File: src/rtl/uart_tx_frame_if.sv
// uart_tx_frame_if: character handshake and serial line bundle.
// master = character source, slave = framer.
interface uart_tx_frame_if #(
  parameter int NrOfDataBits = 8
);
  logic                    startTransmission;
  logic [NrOfDataBits-1:0] dataBits;
  logic                    busy;
  logic                    done;
  logic                    tx;

  modport master (
    output startTransmission,
    output dataBits,
    input  busy,
    input  done,
    input  tx
  );

  modport slave (
    input  startTransmission,
    input  dataBits,
    output busy,
    output done,
    output tx
  );
endinterface

File: src/rtl/uart_tx_frame.sv
// uart_tx_frame: UART transmit framer, start/data/parity/stop.
// Own baud counter; tx, busy and done all come straight from flops.
module uart_tx_frame #(
  parameter int ClockFrequency = 1000000,
  parameter int BaudRate       = 9600,
  parameter int NrOfDataBits   = 8,
  parameter int ParityMode     = 0,
  parameter int NrOfStopBits   = 1,
  parameter int MsbFirst       = 0
) (
  input logic            clock,
  input logic            reset,
  uart_tx_frame_if.slave bus
);

  localparam int BitTicks = ClockFrequency / BaudRate;
  localparam int CntW =
    (BitTicks > 2) ? $clog2(BitTicks) : 1;
  localparam logic [CntW-1:0] LastTick =
    CntW'(BitTicks - 1);
  localparam logic [3:0] LastData =
    4'(NrOfDataBits - 1);
  localparam logic [3:0] LastStop =
    4'(NrOfStopBits - 1);
  localparam logic OddPar = (ParityMode == 2);
  localparam logic HasPar = (ParityMode != 0);
  localparam logic Msb    = (MsbFirst != 0);

  if (BitTicks < 2) begin : g_bad_baud
    $error("uart_tx_frame: BitTicks must be >= 2");
  end
  if (NrOfDataBits < 5 || NrOfDataBits > 9)
  begin : g_bad_width
    $error("uart_tx_frame: NrOfDataBits 5..9");
  end
  if (ParityMode < 0 || ParityMode > 2)
  begin : g_bad_parity
    $error("uart_tx_frame: ParityMode 0..2");
  end
  if (NrOfStopBits < 1 || NrOfStopBits > 2)
  begin : g_bad_stop
    $error("uart_tx_frame: NrOfStopBits 1 or 2");
  end

  typedef enum logic [2:0] {
    Idle,
    Start,
    Data,
    Parity,
    Stop
  } state_t;

  state_t                  state_q, state_d;
  logic [CntW-1:0]         baud_q, baud_d;
  logic [3:0]              bit_q, bit_d;
  logic [NrOfDataBits-1:0] sh_q, sh_d;
  logic                    par_q, par_d;
  logic                    tx_q, tx_d;
  logic                    busy_q, busy_d;
  logic                    done_q, done_d;

  logic                    tick;
  logic                    out_bit;
  logic [NrOfDataBits-1:0] sh_next;

  assign tick = (baud_q == LastTick);

  // Next character bit and the register after it leaves.
  always_comb begin
    out_bit = sh_q[0];
    sh_next = {1'b0, sh_q[NrOfDataBits-1:1]};
    if (Msb) begin
      out_bit = sh_q[NrOfDataBits-1];
      sh_next = {sh_q[NrOfDataBits-2:0], 1'b0};
    end
  end

  // Frame sequencing: bit slots, tx value and handshake flags.
  always_comb begin
    state_d = state_q;
    baud_d  = baud_q;
    bit_d   = bit_q;
    sh_d    = sh_q;
    par_d   = par_q;
    tx_d    = tx_q;
    busy_d  = busy_q;
    done_d  = 1'b0;

    if (state_q != Idle) begin
      baud_d = tick ? '0 : baud_q + CntW'(1);
    end

    unique case (state_q)
      Idle: begin
        tx_d   = 1'b1;
        busy_d = 1'b0;
        baud_d = '0;
        bit_d  = '0;
        if (bus.startTransmission) begin
          sh_d    = bus.dataBits;
          par_d   = (^bus.dataBits) ^ OddPar;
          state_d = Start;
          tx_d    = 1'b0;
          busy_d  = 1'b1;
        end
      end
      Start: begin
        if (tick) begin
          state_d = Data;
          bit_d   = '0;
          tx_d    = out_bit;
          sh_d    = sh_next;
        end
      end
      Data: begin
        if (tick) begin
          if (bit_q == LastData) begin
            bit_d = '0;
            if (HasPar) begin
              state_d = Parity;
              tx_d    = par_q;
            end else begin
              state_d = Stop;
              tx_d    = 1'b1;
            end
          end else begin
            bit_d = bit_q + 4'd1;
            tx_d  = out_bit;
            sh_d  = sh_next;
          end
        end
      end
      Parity: begin
        if (tick) begin
          state_d = Stop;
          bit_d   = '0;
          tx_d    = 1'b1;
        end
      end
      Stop: begin
        tx_d = 1'b1;
        if (tick) begin
          if (bit_q == LastStop) begin
            state_d = Idle;
            bit_d   = '0;
            busy_d  = 1'b0;
            done_d  = 1'b1;
          end else begin
            bit_d = bit_q + 4'd1;
          end
        end
      end
      default: begin
        state_d = Idle;
        baud_d  = '0;
        bit_d   = '0;
        tx_d    = 1'b1;
        busy_d  = 1'b0;
      end
    endcase
  end

  // State and output registers; reset aborts any frame.
  always_ff @(posedge clock) begin
    if (reset) begin
      state_q <= Idle;
      baud_q  <= '0;
      bit_q   <= '0;
      sh_q    <= '0;
      par_q   <= 1'b0;
      tx_q    <= 1'b1;
      busy_q  <= 1'b0;
      done_q  <= 1'b0;
    end else begin
      state_q <= state_d;
      baud_q  <= baud_d;
      bit_q   <= bit_d;
      sh_q    <= sh_d;
      par_q   <= par_d;
      tx_q    <= tx_d;
      busy_q  <= busy_d;
      done_q  <= done_d;
    end
  end

  assign bus.tx   = tx_q;
  assign bus.busy = busy_q;
  assign bus.done = done_q;

endmodule

File: src/flat_wrapper.sv
// flat-port wrapper written by rule: the top's interface ports become plain ports
module uart_tx_frame_flat 
#(
  parameter int ClockFrequency = 1000000,
  parameter int BaudRate       = 9600,
  parameter int NrOfDataBits   = 8,
  parameter int ParityMode     = 0,
  parameter int NrOfStopBits   = 1,
  parameter int MsbFirst       = 0
)
  (clock, reset, bus_startTransmission, bus_dataBits, bus_busy, bus_done, bus_tx);
  uart_tx_frame_if #(.NrOfDataBits(NrOfDataBits)) bus_i ();
  input logic clock;
  input logic reset;
  input wire logic [$bits(bus_i.startTransmission)-1:0] bus_startTransmission;
  input wire logic [$bits(bus_i.dataBits)-1:0] bus_dataBits;
  output wire logic [$bits(bus_i.busy)-1:0] bus_busy;
  output wire logic [$bits(bus_i.done)-1:0] bus_done;
  output wire logic [$bits(bus_i.tx)-1:0] bus_tx;
  assign bus_i.startTransmission = bus_startTransmission;
  assign bus_i.dataBits = bus_dataBits;
  assign bus_busy = bus_i.busy;
  assign bus_done = bus_i.done;
  assign bus_tx = bus_i.tx;
  uart_tx_frame #(.ClockFrequency(ClockFrequency), .BaudRate(BaudRate), .NrOfDataBits(NrOfDataBits), .ParityMode(ParityMode), .NrOfStopBits(NrOfStopBits), .MsbFirst(MsbFirst)) u_core (.clock(clock), .reset(reset), .bus(bus_i));
endmodule
File: config.mk
export PLATFORM = ihp-sg13g2
export DESIGN_NAME = uart_tx_frame_flat
export DESIGN_NICKNAME = d
export VERILOG_FILES = /design/src/rtl/uart_tx_frame_if.sv /design/src/rtl/uart_tx_frame.sv /design/src/flat_wrapper.sv
export SDC_FILE = /design/constraint.sdc
export NUM_CORES = 1
export LEC_CHECK = 0
export BUFFER_PORTS_ARGS = -buffer_cell sg13g2_buf_4
export CORE_AREA = 25 25 91 94
export CTS_BUF_LIST = sg13g2_buf_4
export CTS_CLUSTER_SIZE = 8
export DETAILED_ROUTE_END_ITERATION = 10
export DIE_AREA = 0 0 116 119
export HOLD_SLACK_MARGIN = 0.06
export PLACE_DENSITY = 0.81
export REMOVE_ABC_BUFFERS = 1
export SLEW_MARGIN = 25
export SYNTH_ARGS = -nofsm -noshare
export SYNTH_HDL_FRONTEND = slang
export SYNTH_SLANG_ARGS = --single-unit
File: constraint.sdc
create_clock -name clock -period 2.04 [get_ports clock]
set_input_delay 0.408 -clock clock [delete_from_list [all_inputs] [get_ports clock]]
set_output_delay 0.408 -clock clock [all_outputs]
set_load 0.03 [all_outputs]
==> run summary, run 1 <==
Wires add up to 4040 um. The number of placed cells counting well taps came out at 189. The synthesis-to-layout area growth came out at 17.4%.

The smallest clock period supported by the final layout is computed as 1.70 ns. The peak clock frequency supported by timing came out at 587 MHz. For this run, global-route usage on Metal2 was measured as 0.119.

The sequential cells in the finished layout cover a total of 1220 um2. The area of combinational cells with multiple inputs is 1200 um2. The Metal4 routing resource usage after global routing is 0.00204.

Setup repair after global routing left no endpoint under its margin. The worst hold-check path type is flip-flop to flip-flop. At the worst endpoint, the required time is 2.12 ns. The count of cell types in the netlist came out at 30. The post-cts resize count came out at 0.

The arrival time of data at the critical path endpoint came out at 1.78 ns. The global-route wire length before repair came out at 6820 um. Counting instances in the post-synthesis netlist gives the leading cell types as sg13g2_dfrbpq_1, sg13g2_nor2_1, sg13g2_a21oi_1. The synthesized area per cell is 16.6 um2. The final total power is 986 uW. The detailed-route vias per instance is 5.77.

For this block, the initial DRC count from the detailed router was 102. After detailed routing, the Metal4 layer carries 220 um of wire. Once layout is complete, the cells apart from fillers number 197. The number of hold buffers added after cts came out at 0.

The overall global routing resource usage is 0.0439. The flop and latch count out of synthesis is 25. The tree is rooted in a sg13g2_buf_4. The die outline width is 116 um.

For this run, the leading register cell type out of synthesis is sg13g2_dfrbpq_1. The share of the synthesized area in the top cell type is 0.486. The setup slack of the most critical reg-to-reg path came out at 0.34 ns.

The worst flop-to-flop path endpoint is u_core.sh_q[3]$_SDFFE_PP0P_. The vertical extent of the die is 119 um. Power spread over the standard cell area amounts to 333 nW/um2. The wire length per cell came out at 20.5 um. The total number of vias is 1,137. The measured slew at the worst slew-check pin came out at 0.504 ns. No sink is reached through more buffers than the 2 on the longest clock path.

Summed over all cells, the static leakage comes to 93.2 nW. The Metal3 wire length came out at 1640 um. Routability-driven placement finished with a final weighted congestion of 0.461. The count of cells along the worst register-to-register path is 6. The number of sinks on the clock net is 25.

The timing startpoint of the critical path is u_core.baud_q[0]$_SDFFE_PP0P_. The number of standard cells after synthesis is 152. The flow ran to the end, and the final reports show no timing, DRC or antenna violations. The fill cell total of the finished layout is 196. Across the VDD grid, the largest voltage drop is 0.00205 V. The maximum number of pins on one net before global-route repair came out at 9. The total CTS buffers is 5. The setup TNS is 0 ns. The maximum fanout along the worst path came out at 8. The area of the die came out at 13,800 um2.

The Metal3 demand-to-capacity share in global routing is 0.0620. The register clock-pin slew on the reported worst setup and hold paths is 0.05 ns. The launching point of the worst reg2reg path is u_core.baud_q[0]$_SDFFE_PP0P_.

Of the cells placed in the final design, the portion with a size suffix greater than 1 is 0.152. Buffers added to address setup during post-CTS repair amount to 0. The clock tree skew after final layout came out at 0.00812 ns. In this run the standard cell core region covers 4190 um2. TritonCTS built the clock tree. After synthesis, the cell types taking the most area are sg13g2_dfrbpq_1, sg13g2_nor2_1, sg13g2_a21oi_1, sg13g2_nor3_2, sg13g2_mux2_1. The well-tap cell count is 0. The sum of net half-perimeters after detailed placement is 3280 um. The leading cell type by number of instances after synthesis is sg13g2_dfrbpq_1.

The number of I/O port buffers is 13. The area of all placed cells without fillers came out at 2960 um2. The max-fanout violation count came to 0. The worst slew slack as a fraction of its limit came out at 0.799.

The clock latency on the worst-skew pair came out at 0.20 ns. The net count of the finished layout came out at 207. STA classifies the critical path endpoint as a flip-flop. The final worst-path cycle share came out at 0.836. STA classifies the critical path startpoint as a flip-flop.

The first-pass iteration count of the detailed router came out at 4. The max-slew violation count was 0. The number of maximum-capacitance constraint violations came out at 0.

The global route total overflow came out at 0. The synthesis warning total came out at 1. For this run, the register share of the synthesized area comes to 0.486. The H-tree was split into 2 levels.

In the routed design, unresolved DRC markers number 0. The total placed instance area is 2870 um2. Metal2 is the most crowded layer.

The number of global-route vias before repair is 1,154. The startpoint-to-endpoint class of the critical path is flip-flop to flip-flop. The floorplan has 17 rows. The antenna diode count came out at 0. In this run the remaining antenna-violating nets after routing total 0. The biggest area contributor in the post-synthesis netlist is sg13g2_dfrbpq_1. The hold violation total from the final report came to 0.

Setup violations remaining at the end of the flow were counted as 0. The length of routed wiring on Metal2 is 2180 um. The initial antenna violation count is 0. The count of boundary I/O pins came out at 14. The critical path capture point is u_core.sh_q[3]$_SDFFE_PP0P_. The effective utilization at floorplan came out at 0.601.

The mapped netlist covers 2520 um2.
## cell type report
class / instances / share of cell area
Clock buffer: 5 / 0.0245
Clock inverter: 3 / 0.00551
Inverter: 4 / 0.00735
Multi-Input combinational cell: 115 / 0.407
Sequential cell: 25 / 0.414
Tie cell: 25 / 0.0613
Timing Repair Buffer: 20 / 0.0809
## registers in the layout (all words and copies together), names as in the netlist
| name | count |
|---|---|
| u_core.sh_q | 8 |
| u_core.bus.tx | 1 |
| u_core.bit_q | 4 |
| u_core.state_q | 3 |
| u_core.bus.busy | 1 |
| u_core.bus.done | 1 |
| u_core.baud_q | 7 |
## logic make-up after synthesis
family,Yosys count,synth area share
compound gates,28,0.106
xor+xnor,7,0.0403
mux,7,0.0518
other cells,1,0.00288
buf+inv,11,0.0338
simple gates,73,0.279
flops,25,0.486
## placed cells by master, fill, tap and decap left out, types with 8 or more instances in the layout
cell             synthesis  layout
sg13g2_a21oi_1          14      14
sg13g2_buf_4             1      18
sg13g2_dfrbpq_1         25      25
sg13g2_nor2_1           19      19
sg13g2_nor2b_1           8       8
sg13g2_o21ai_1          10      10
sg13g2_tiehi             1      25
## stage by stage
step	hold slack [ns]	worst slack, ns	util
2_1_floorplan	0.270	0.549	-
6_report	0.311	0.335	0.706
5_1_grt	0.335	0.156	0.706
3_3_place_gp	0.281	0.449	0.685
4_1_cts	0.311	0.335	0.706
3_5_place_dp	0.296	0.356	0.685
## where the power goes
part	internal, mW	switching [mW]
Combinational	0.0460	0.0464
Clock	0.0950	0.106
Sequential	0.684	0.00926
## worst max-delay path: stages (launching register included)
cell             delay, ns
sg13g2_dfrbpq_1       0.22
sg13g2_nand3_1        0.19
sg13g2_or4_1          0.31
sg13g2_a221oi_1       0.43
sg13g2_buf_1          0.24
sg13g2_nor2b_1        0.16
sg13g2_nor3_2         0.04
## worst min-delay path by stage
stage | endpoint | cells after the start | start
after global placement | u_core.baud_q[0]$_SDFFE_PP0P_ | 1 | u_core.baud_q[0]$_SDFFE_PP0P_
after CTS | u_core.bus.busy$_SDFFE_PP0P_ | 2 | u_core.bus.busy$_SDFFE_PP0P_
final | u_core.baud_q[0]$_SDFFE_PP0P_ | 1 | u_core.baud_q[0]$_SDFFE_PP0P_
after floorplan | u_core.baud_q[0]$_SDFFE_PP0P_ | 1 | u_core.baud_q[0]$_SDFFE_PP0P_
after detailed placement | u_core.baud_q[0]$_SDFFE_PP0P_ | 1 | u_core.baud_q[0]$_SDFFE_PP0P_
after global routing | u_core.sh_q[7]$_SDFFE_PP0P_ | 2 | u_core.sh_q[7]$_SDFFE_PP0P_
## routing by layer
| metal | vias up | share of wire |
|---|---|---|
| Metal4 | 0 | 0.054 |
| Metal5 | - | 0 |
| Metal3 | 39 | 0.41 |
| Metal1 | 607 | - |
| Metal2 | 491 | 0.54 |
No activity file was read; power rests on OpenSTA's default activity.
==> inputs of run 2 (changes only) <==
--- a/config.mk
+++ b/config.mk
@@ -5,14 +5,15 @@
 export SDC_FILE = /design/constraint.sdc
 export NUM_CORES = 1
 export LEC_CHECK = 0
+export ABC_AREA = 1
 export BUFFER_PORTS_ARGS = -buffer_cell sg13g2_buf_4
-export CORE_AREA = 25 25 91 94
+export CORE_AREA = 25 25 93 96
 export CTS_BUF_LIST = sg13g2_buf_4
 export CTS_CLUSTER_SIZE = 8
 export DETAILED_ROUTE_END_ITERATION = 10
-export DIE_AREA = 0 0 116 119
+export DIE_AREA = 0 0 118 121
 export HOLD_SLACK_MARGIN = 0.06
-export PLACE_DENSITY = 0.81
+export PLACE_DENSITY = 0.79
 export REMOVE_ABC_BUFFERS = 1
 export SLEW_MARGIN = 25
 export SYNTH_ARGS = -nofsm -noshare
==> constraint.sdc (replaced) <==
create_clock -name clock -period 1.7 [get_ports clock]
set_input_delay 0.34 -clock clock [delete_from_list [all_inputs] [get_ports clock]]
set_output_delay 0.34 -clock clock [all_outputs]
set_load 0.03 [all_outputs]
==> run 2 against run 1 <==
Fmax increased by 27%. Routed wire length increased by 1.2%. Sequential cell count unchanged. Final cell count increased by 19%. Worst hold slack got worse by 0.036 ns. Synthesized cell count increased by 24%. Combinational power increased to 6.3 times the previous value. Clock power increased by 22%. Clock-buffer cell count unchanged. Die area increased by 3.4%. Clock skew decreased by 0.0043 ns. Worst setup slack improved by 0.023 ns.
==> run summary, run 2 <==
The flow ran to the end, and the final reports show no timing, DRC or antenna violations. The remaining number of nets flagged by the antenna check after routing was 0 (unchanged). The flop and latch count out of synthesis came out at 25 (unchanged).

The synthesis-to-layout area growth came out at 14.6%. Leaving out fill and tap cells, the most frequent cells in the layout are sg13g2_nand2_1, sg13g2_nor2_1, sg13g2_dfrbpq_1, sg13g2_tiehi, sg13g2_inv_1. The register clock-pin slew on the reported worst setup and hold paths is 0.05 ns (about the same).

The first-pass iteration count of the detailed router came out at 4 (unchanged). The sequential-to-total area share from yosys stat came out at 0.468 (-0.0175). The count of boundary I/O pins was 14 (unchanged). CTS placed an instance of sg13g2_buf_4 at the clock tree root. The initial antenna violation count came out at 0 (unchanged). The global-route wire length before repair came out at 6850 um (+0.53%).

Among all cell types in the netlist, the one instantiated most often is sg13g2_nand2_1. The arrival time of data at the critical path endpoint is 1.41 ns (-0.37 ns). The number of standard cells after synthesis came out at 189 (+24%). The worst slew slack as a fraction of its limit came out at 0.892 (+0.0936). The instance count along the most critical hold path is 1 (unchanged). The hold violation total from the final report came out at 0 (unchanged). The path class of the tightest hold or removal check is flip-flop to flip-flop. The clock tree buffer depth is 2 (unchanged). The worst hold path terminates at u_core.baud_q[0]$_SDFFE_PP0P_. The net count of the finished layout was 244 (+18%). The area of the die came out at 14,300 um2 (+3.4%).

The areal power density over the cells came out at 624 nW/um2 (+87%). The maximum number of pins on one net before global-route repair was 9 (unchanged). The clock tree skew after final layout came out at 0.00386 ns (-0.00426 ns). The number of I/O port buffers is 13 (unchanged). By instance count, the cell type seen most on the critical path is sg13g2_buf_1. The clock latency on the worst-skew pair is 0.20 ns (about the same). The share of the synthesized area in the top cell type came out at 0.468 (-0.0175). The number of flip-flops in the largest register is 8 (unchanged). The setup TNS was 0 ns (unchanged). The peak clock frequency supported by timing came out at 746 MHz (+27%).

The die outline width came out at 118 um (+1.7%). The floorplan core area is 4570 um2 (+9.0%). The well-tap cell count was 0 (unchanged).

The number of maximum-capacitance constraint violations was 0 (unchanged). The number of DRC violations after detailed routing is 0 (unchanged). On the critical path, the stage with the largest delay is an instance of sg13g2_dfrbpq_1.

The final cell utilization of the core is 0.656 (-0.0503). The max-fanout violation count came out at 0 (unchanged). The number of global-route vias before repair came to 1,207 (+4.6%).

In this run the critical register-to-register path is captured at u_core.sh_q[5]$_SDFFE_PP0P_. The maximum fanout along the worst path came to 8 (unchanged). The effective utilization at floorplan is 0.572 (-0.0290).

The worst setup path is launched from a flip-flop. The row count came out at 18 (+1). The static leakage is 111 nW (+19%). The required time of the critical path came out at 1.77 ns (-0.35 ns).

The overall routed net length was 4090 um (+1.2%). The max-slew violation count came out at 0 (unchanged). The count of cells along the worst register-to-register path came out at 10 (+4). The sum of net half-perimeters after detailed placement was 3240 um (-1.1%). The post-CTS repair timing setup buffer count came out at 0 (unchanged). The global route total overflow was 0 (unchanged). The total placed instance area came out at 2910 um2 (+1.3%). The prevailing post-synth register cell is sg13g2_dfrbpq_1.

The number of sinks on the clock net came out at 25 (unchanged). The overall global routing resource usage is 0.0430 (-0.000855). The setup path with the least slack is of type flip-flop to flip-flop.

The post-cts resize count is 0 (unchanged). The vertical extent of the die came out at 121 um (+1.7%). The total number of vias is 1,229 (+8.1%). The total CTS buffers came out at 5 (unchanged). The critical path goes through buf_1 > nand3b_1 > nand2_2 > nand2_2 > nand3_1 > buf_1 > buf_1 > nand2_1 > nand2_1 > nor2_1. The wire length per cell came out at 17.5 um (-15%). The routability-driven placement congestion ratio is 0.479 (+3.9%). The worst voltage drop across the vdd grid is 0.00839 V (+310%).

The worst setup path is captured at a flip-flop. The measured slew at the worst slew-check pin is 0.270 ns (-0.235 ns). The most common library cell in the layout ignoring fill and taps is sg13g2_nand2_1.

The final total power is 1.87 mW (+90%). The setup slack of the most critical reg-to-reg path came to 0.36 ns (+0.02 ns). The initial detailed-routing violation count is 61 (-40%). The synthesized area per cell came to 13.8 um2 (-17%). The detailed-route vias per instance was 5.25 (-9.0%).

The area of all placed cells without fillers is 3000 um2 (+1.2%). The cell taking the most area after synthesis is sg13g2_dfrbpq_1. The antenna diode count came out at 0 (unchanged). Setup repair after global routing left no endpoint under its margin. The number of hold buffers added after cts is 0 (unchanged). The commonest cells after synthesis are sg13g2_nand2_1, sg13g2_nor2_1, sg13g2_dfrbpq_1. The final setup violation count came out at 0 (unchanged). The count of cell types in the netlist came to 25 (-17%). In this run the most critical hold path is launched from u_core.baud_q[0]$_SDFFE_PP0P_. The fraction of final layout cells sized beyond drive strength 1 came out at 0.145 (-0.00699).

The shortest period the worst path allows was 1.34 ns (-0.363 ns). The launching point of the worst reg2reg path is u_core.state_q[1]$_SDFFE_PP0P_. The total number of H-tree levels came out at 2 (unchanged).

The synthesized area came out at 2620 um2 (+3.7%). After synthesis, the cell types taking the most area are sg13g2_dfrbpq_1, sg13g2_nand2_1, sg13g2_nor2_1, sg13g2_inv_1, sg13g2_nor3_1. The largest registers in the layout are u_core.sh_q x8, u_core.baud_q x7, u_core.bit_q x4. The synthesis warning total came to 1 (unchanged). Ranked by flip-flop count, first place goes to u_core.sh_q.

The maximum single-stage delay on the critical path came out at 0.23 ns (-0.20 ns). The final worst-path cycle share came out at 0.789 (-0.0466). The TritonCTS clock tree is done.
[run 2: final cells by class]
type	count	area (um2)
multi-input cells	136	1150
clock inverters	3	16.3
flip-flops and latches	25	1220
fillers	238	1570
repair buffers	18	225
tie cells	25	181
inverters	22	127
clock buffers	5	72.6
[run 2: power by group]
group | switching, mW | total, mW | internal (mW)
Sequential | 0.0527 | 1.04 | 0.990
Combinational | 0.375 | 0.583 | 0.208
Clock | 0.131 | 0.245 | 0.114
Total | 0.558 | 1.87 | 1.31
[run 2: worst max-delay path: cells and delay by family, from the launching register on]
| family | cells | cell delay [ns] |
|---|---|---|
| simple gates | 7 | 0.52 |
| buf+inv | 3 | 0.47 |
| flops | 1 | 0.23 |
[run 2: worst max path at each step]
stage / from / endpoint / cells after the start
5_1_grt: u_core.state_q[1]$_SDFFE_PP0P_ / u_core.sh_q[6]$_SDFFE_PP0P_ / 10
4_1_cts: u_core.state_q[1]$_SDFFE_PP0P_ / u_core.sh_q[5]$_SDFFE_PP0P_ / 10
6_report: u_core.state_q[1]$_SDFFE_PP0P_ / u_core.sh_q[5]$_SDFFE_PP0P_ / 10
3_5_place_dp: u_core.state_q[1]$_SDFFE_PP0P_ / u_core.sh_q[5]$_SDFFE_PP0P_ / 10
3_3_place_gp: u_core.state_q[1]$_SDFFE_PP0P_ / u_core.sh_q[6]$_SDFFE_PP0P_ / 10
2_1_floorplan: u_core.state_q[0]$_SDFFE_PP0P_ / u_core.sh_q[1]$_SDFFE_PP0P_ / 7
[run 2: metrics by stage]
stage / hold WS, ns / cells / setup WS (ns)
after global routing: 0.287 / 234 / 0.215
after global placement: 0.258 / 226 / 0.426
final: 0.275 / 234 / 0.359
after detailed placement: 0.260 / 226 / 0.389
after CTS: 0.273 / 234 / 0.362
after floorplan: 0.246 / 208 / 0.511
[run 2: cell families (layout without fill, tap and decap cells)]
kind of cell	count (synthesis)	count (layout)	share of synthesized area
and+or+nand+nor	114	114	0.361
buffers and inverters	27	48	0.0895
DFF	25	25	0.468
AOI/OAI and AO/OA	22	22	0.0784
other	1	25	0.00277
[run 2: routing by layer]
metal   track usage  routed length [um]  vias up
Metal5            0                   0        -
Metal4            0                  68        0
Metal3       0.0606                1640       22
Metal2        0.119                2380      530
Metal1            -                   -      677
==> inputs of run 3 (changes only) <==
--- a/config.mk
+++ b/config.mk
@@ -5,15 +5,15 @@
 export SDC_FILE = /design/constraint.sdc
 export NUM_CORES = 1
 export LEC_CHECK = 0
-export ABC_AREA = 1
+export ABC_AREA = 0
 export BUFFER_PORTS_ARGS = -buffer_cell sg13g2_buf_4
-export CORE_AREA = 25 25 93 96
+export CORE_AREA = 25 25 91 94
 export CTS_BUF_LIST = sg13g2_buf_4
 export CTS_CLUSTER_SIZE = 8
 export DETAILED_ROUTE_END_ITERATION = 10
-export DIE_AREA = 0 0 118 121
+export DIE_AREA = 0 0 116 119
 export HOLD_SLACK_MARGIN = 0.06
-export PLACE_DENSITY = 0.79
+export PLACE_DENSITY = 0.81
 export REMOVE_ABC_BUFFERS = 1
 export SLEW_MARGIN = 25
 export SYNTH_ARGS = -nofsm -noshare
==> constraint.sdc (replaced) <==
create_clock -name clock -period 1.3 [get_ports clock]
set_input_delay 0.26 -clock clock [delete_from_list [all_inputs] [get_ports clock]]
set_output_delay 0.26 -clock clock [all_outputs]
set_load 0.03 [all_outputs]
==> run 3 against run 2 <==
Fmax up 9.3%. Utilization up 7.2 points. Total power fell by 17%. Routed wire length up 0.66%. Via count decreased by 4.3%. Clock power grew 29%. Worst setup slack worse by 0.29 ns. First-iteration DRC count grew 48%. Sequential share of layout area down 0.65 points. Final area rose by 1.8%. Critical path type unchanged. Largest cell class unchanged.
==> run summary, run 3 (synthesized netlist as in run 1, its figures left out) <==
The total number of vias came to 1,176 (-4.3%). The tightest min-delay check is of the primary input to flip-flop type. The required time of the critical path is 1.39 ns (-0.38 ns). The run finished with clean final reports.

STA classifies the critical path endpoint as a flip-flop. The static leakage is 86.8 nW (-22%). The number of flip-flops in the largest register is 8 (unchanged). The well-tap cell count came out at 0 (unchanged). The clock tree skew after final layout came out at 0.00287 ns (-0.000985 ns).

The worst slack after detailed placement came out at 0.0751 ns (-0.314 ns). The final standard cell count with taps included and fillers excluded came out at 208 (-11%). The number of placed cells counting well taps is 196 (-13%). The final worst-path cycle share was 0.944 (+0.155). The global-route wire length before repair came out at 6530 um (-4.7%).

The clock latency on the worst-skew pair came out at 0.20 ns (about the same). The final setup violation count is 0 (unchanged). The arrival time of data at the critical path endpoint is 1.31 ns (-0.10 ns). The number of maximum-capacitance constraint violations is 0 (unchanged). The synthesis-to-layout area growth is 20.9%. The length of routed Metal4 wiring is 184 um (+170%). The first-pass iteration count of the detailed router is 4 (unchanged). The die outline width came to 116 um (-1.7%). The sum of net half-perimeters after detailed placement is 3160 um (-2.7%).

The critical path ends at u_core.sh_q[3]$_SDFFE_PP0P_. The maximum number of pins on one net before global-route repair came out at 9 (unchanged). The timing startpoint of the critical path is u_core.baud_q[1]$_SDFFE_PP0P_.

The length of routed wiring on Metal2 is 2250 um (-5.5%). The number of global-route vias before repair came out at 1,117 (-7.5%). The overall global routing resource usage is 0.0428 (-0.000166). The area of the die is 13,800 um2 (-3.3%). The antenna diode count came to 0 (unchanged). The launching point of the worst reg2reg path is u_core.baud_q[1]$_SDFFE_PP0P_. The peak clock frequency supported by timing was 815 MHz (+9.3%). The initial detailed-routing violation count is 90 (+48%). The wire length per cell is 19.8 um (+13%). The total net switching power is 257 uW (-54%).

The proportion of power drawn by the clock network is 0.203 (+0.072). STA classifies the critical path startpoint as a flip-flop. The detailed-route vias per instance came out at 5.65 (+7.6%). The hold violation total from the final report came out at 0 (unchanged).

The overall routed net length came out at 4110 um (+0.66%). The number of hold buffers added after cts was 0 (unchanged). The largest registers in the layout are u_core.sh_q x8, u_core.baud_q x7, u_core.bit_q x4. The shortest period the worst path allows is 1.23 ns (-0.114 ns). The worst voltage drop across the vdd grid is 0.00362 V (-57%).

The routability-driven placement congestion ratio came out at 0.460 (-4.0%). Counting flops per register, the top entry is u_core.sh_q. TritonCTS built the clock tree. The proportion of total power due to net switching came to 0.165 (-0.133).

The total CTS buffers came out at 5 (unchanged). Clock tree synthesis selected as its root buffer the cell sg13g2_buf_4. The initial antenna violation count is 0 (unchanged). The number of I/O port buffers came out at 13 (unchanged). The effective utilization at floorplan is 0.601 (+0.0290). The max-fanout violation count is 0 (unchanged).

The fraction of final layout cells sized beyond drive strength 1 came out at 0.163 (+0.0182). The floorplan core area is 4190 um2 (-8.3%). The number of sinks on the clock net came to 25 (unchanged). The count of boundary I/O pins is 14 (unchanged). The clock tree buffer depth is 2 (unchanged).

In the layout the commonest cells are sg13g2_tiehi, sg13g2_dfrbpq_1, sg13g2_nor2_1, sg13g2_buf_4, sg13g2_buf_1. The areal power density over the cells came out at 511 nW/um2 (-18%). The count of cells along the worst register-to-register path is 6 (-4). The maximum fanout along the worst path was 8 (unchanged).

The net count of the finished layout came out at 218 (-11%). Setup repair after global routing could not meet its margin everywhere. The row count came out at 17 (-1). The Metal3 wire length is 1680 um (+2.6%). The proportion of power drawn by flip-flops and latches was 0.697 (+0.140).

The total number of H-tree levels was 2 (unchanged). The measured slew at the worst slew-check pin came out at 0.267 ns (-0.00228 ns). The most common library cell in the layout ignoring fill and taps is sg13g2_tiehi. The combinational share of power came out at 0.100 (-0.212). The startpoint-to-endpoint class of the critical path is flip-flop to flip-flop. The vertical extent of the die is 119 um (-1.7%). The max-slew violation count came out at 0 (unchanged). The number of DRC violations after detailed routing was 0 (unchanged).

The final worst slack came out at 0.0728 ns (-0.286 ns). The fill cell total of the finished layout came out at 191 (-20%). The worst slew slack as a fraction of its limit came out at 0.893 (+0.000908). The cell-internal power was 1.30 mW (-0.87%). The remaining number of nets flagged by the antenna check after routing came out at 0 (unchanged). The worst flop-to-flop path endpoint is u_core.sh_q[3]$_SDFFE_PP0P_. The global route total overflow came out at 0 (unchanged). The setup slack of the most critical reg-to-reg path came out at 0.07 ns (-0.29 ns).

The register clock-pin slew on the reported worst setup and hold paths is 0.05 ns (about the same).
==> run 3: cell count changes in the layout (fill, tap and decap cells not counted), sizes merged, moves of 3 or more <==
| cell | change |
|---|---|
| nor2 | -11 |
| nor2b | +5 |
| or4 | +3 |
| buf | +13 |
| nand2b | +5 |
| xnor2 | +4 |
| mux2 | +7 |
| nand2 | -44 |
| inv | -18 |
| xor2 | +3 |
==> run 3: timing repair <==
item	4_1_cts	5_1_grt
resized for setup	0	3
setup buffers	0	4
hold endpoints to repair	0	0
setup endpoints to repair	0	9
==> run 3: area by class of cell <==
class	instances	area [um2]	area share
clock buffers	5	72.6	0.0238
clock inverters	3	16.3	0.00535
inverters	4	21.8	0.00714
multi-input cells	115	1210	0.396
flip-flops and latches	25	1230	0.402
tie cells	25	181	0.0595
repair buffers	31	323	0.106
==> run 3: layer usage <==
metal   up-vias  global-route usage  part of all wire
Metal1      627                   -                 -
Metal2      511               0.119              0.55
Metal3       38              0.0600              0.41
Metal4        0                   0             0.045
Metal5        -                   0                 0
==> run 3: worst max-delay path, cell delays in order, from the launching register on <==
cell and delay, ns:
sg13g2_dfrbpq_1 0.22, sg13g2_nand3_1 0.12, sg13g2_or4_1 0.21, sg13g2_a221oi_1 0.21
sg13g2_buf_2 0.18, sg13g2_nor2b_1 0.14, sg13g2_nor3_2 0.04
==> run 3: stage by stage <==
| stage | hold slack [ns] | util | total power, mW | cell area [um2] | TNS (ns) |
|---|---|---|---|---|---|
| after detailed placement | 0.310 | 0.697 | 1.25 | 2920 | 0 |
| final | 0.225 | 0.727 | 1.56 | 3050 | 0 |
| after floorplan | 0.270 | - | 1.19 | 2630 | -1.37 |
| after CTS | 0.222 | 0.718 | 1.56 | 3010 | 0 |
| after global placement | 0.282 | 0.697 | 1.24 | 2920 | 0 |
| after global routing | 0.213 | 0.727 | 1.62 | 3050 | -0.146 |
==> run 3: worst min-delay path by stage <==
| stage | slack, ns | startpoint | to | depth (start not counted) |
|---|---|---|---|---|
| finish | 0.23 | reset | u_core.sh_q[6]$_SDFFE_PP0P_ | 2 |
| global route | 0.21 | reset | u_core.sh_q[5]$_SDFFE_PP0P_ | 2 |
| CTS | 0.22 | reset | u_core.sh_q[5]$_SDFFE_PP0P_ | 2 |
| detailed placement | 0.31 | u_core.bus.busy$_SDFFE_PP0P_ | u_core.bus.busy$_SDFFE_PP0P_ | 2 |
| global placement | 0.28 | u_core.baud_q[0]$_SDFFE_PP0P_ | u_core.baud_q[0]$_SDFFE_PP0P_ | 1 |
| floorplan | 0.27 | u_core.baud_q[0]$_SDFFE_PP0P_ | u_core.baud_q[0]$_SDFFE_PP0P_ | 1 |
==> run 3: power groups by stage <==
stage          clock, mW  sequential (mW)  combinational (mW)
6_report           0.317             1.09               0.155
3_3_place_gp           0             1.10               0.144
2_1_floorplan          0             1.10              0.0933
5_1_grt            0.364             1.09               0.170
4_1_cts            0.331             1.08               0.149
3_5_place_dp           0             1.10               0.148
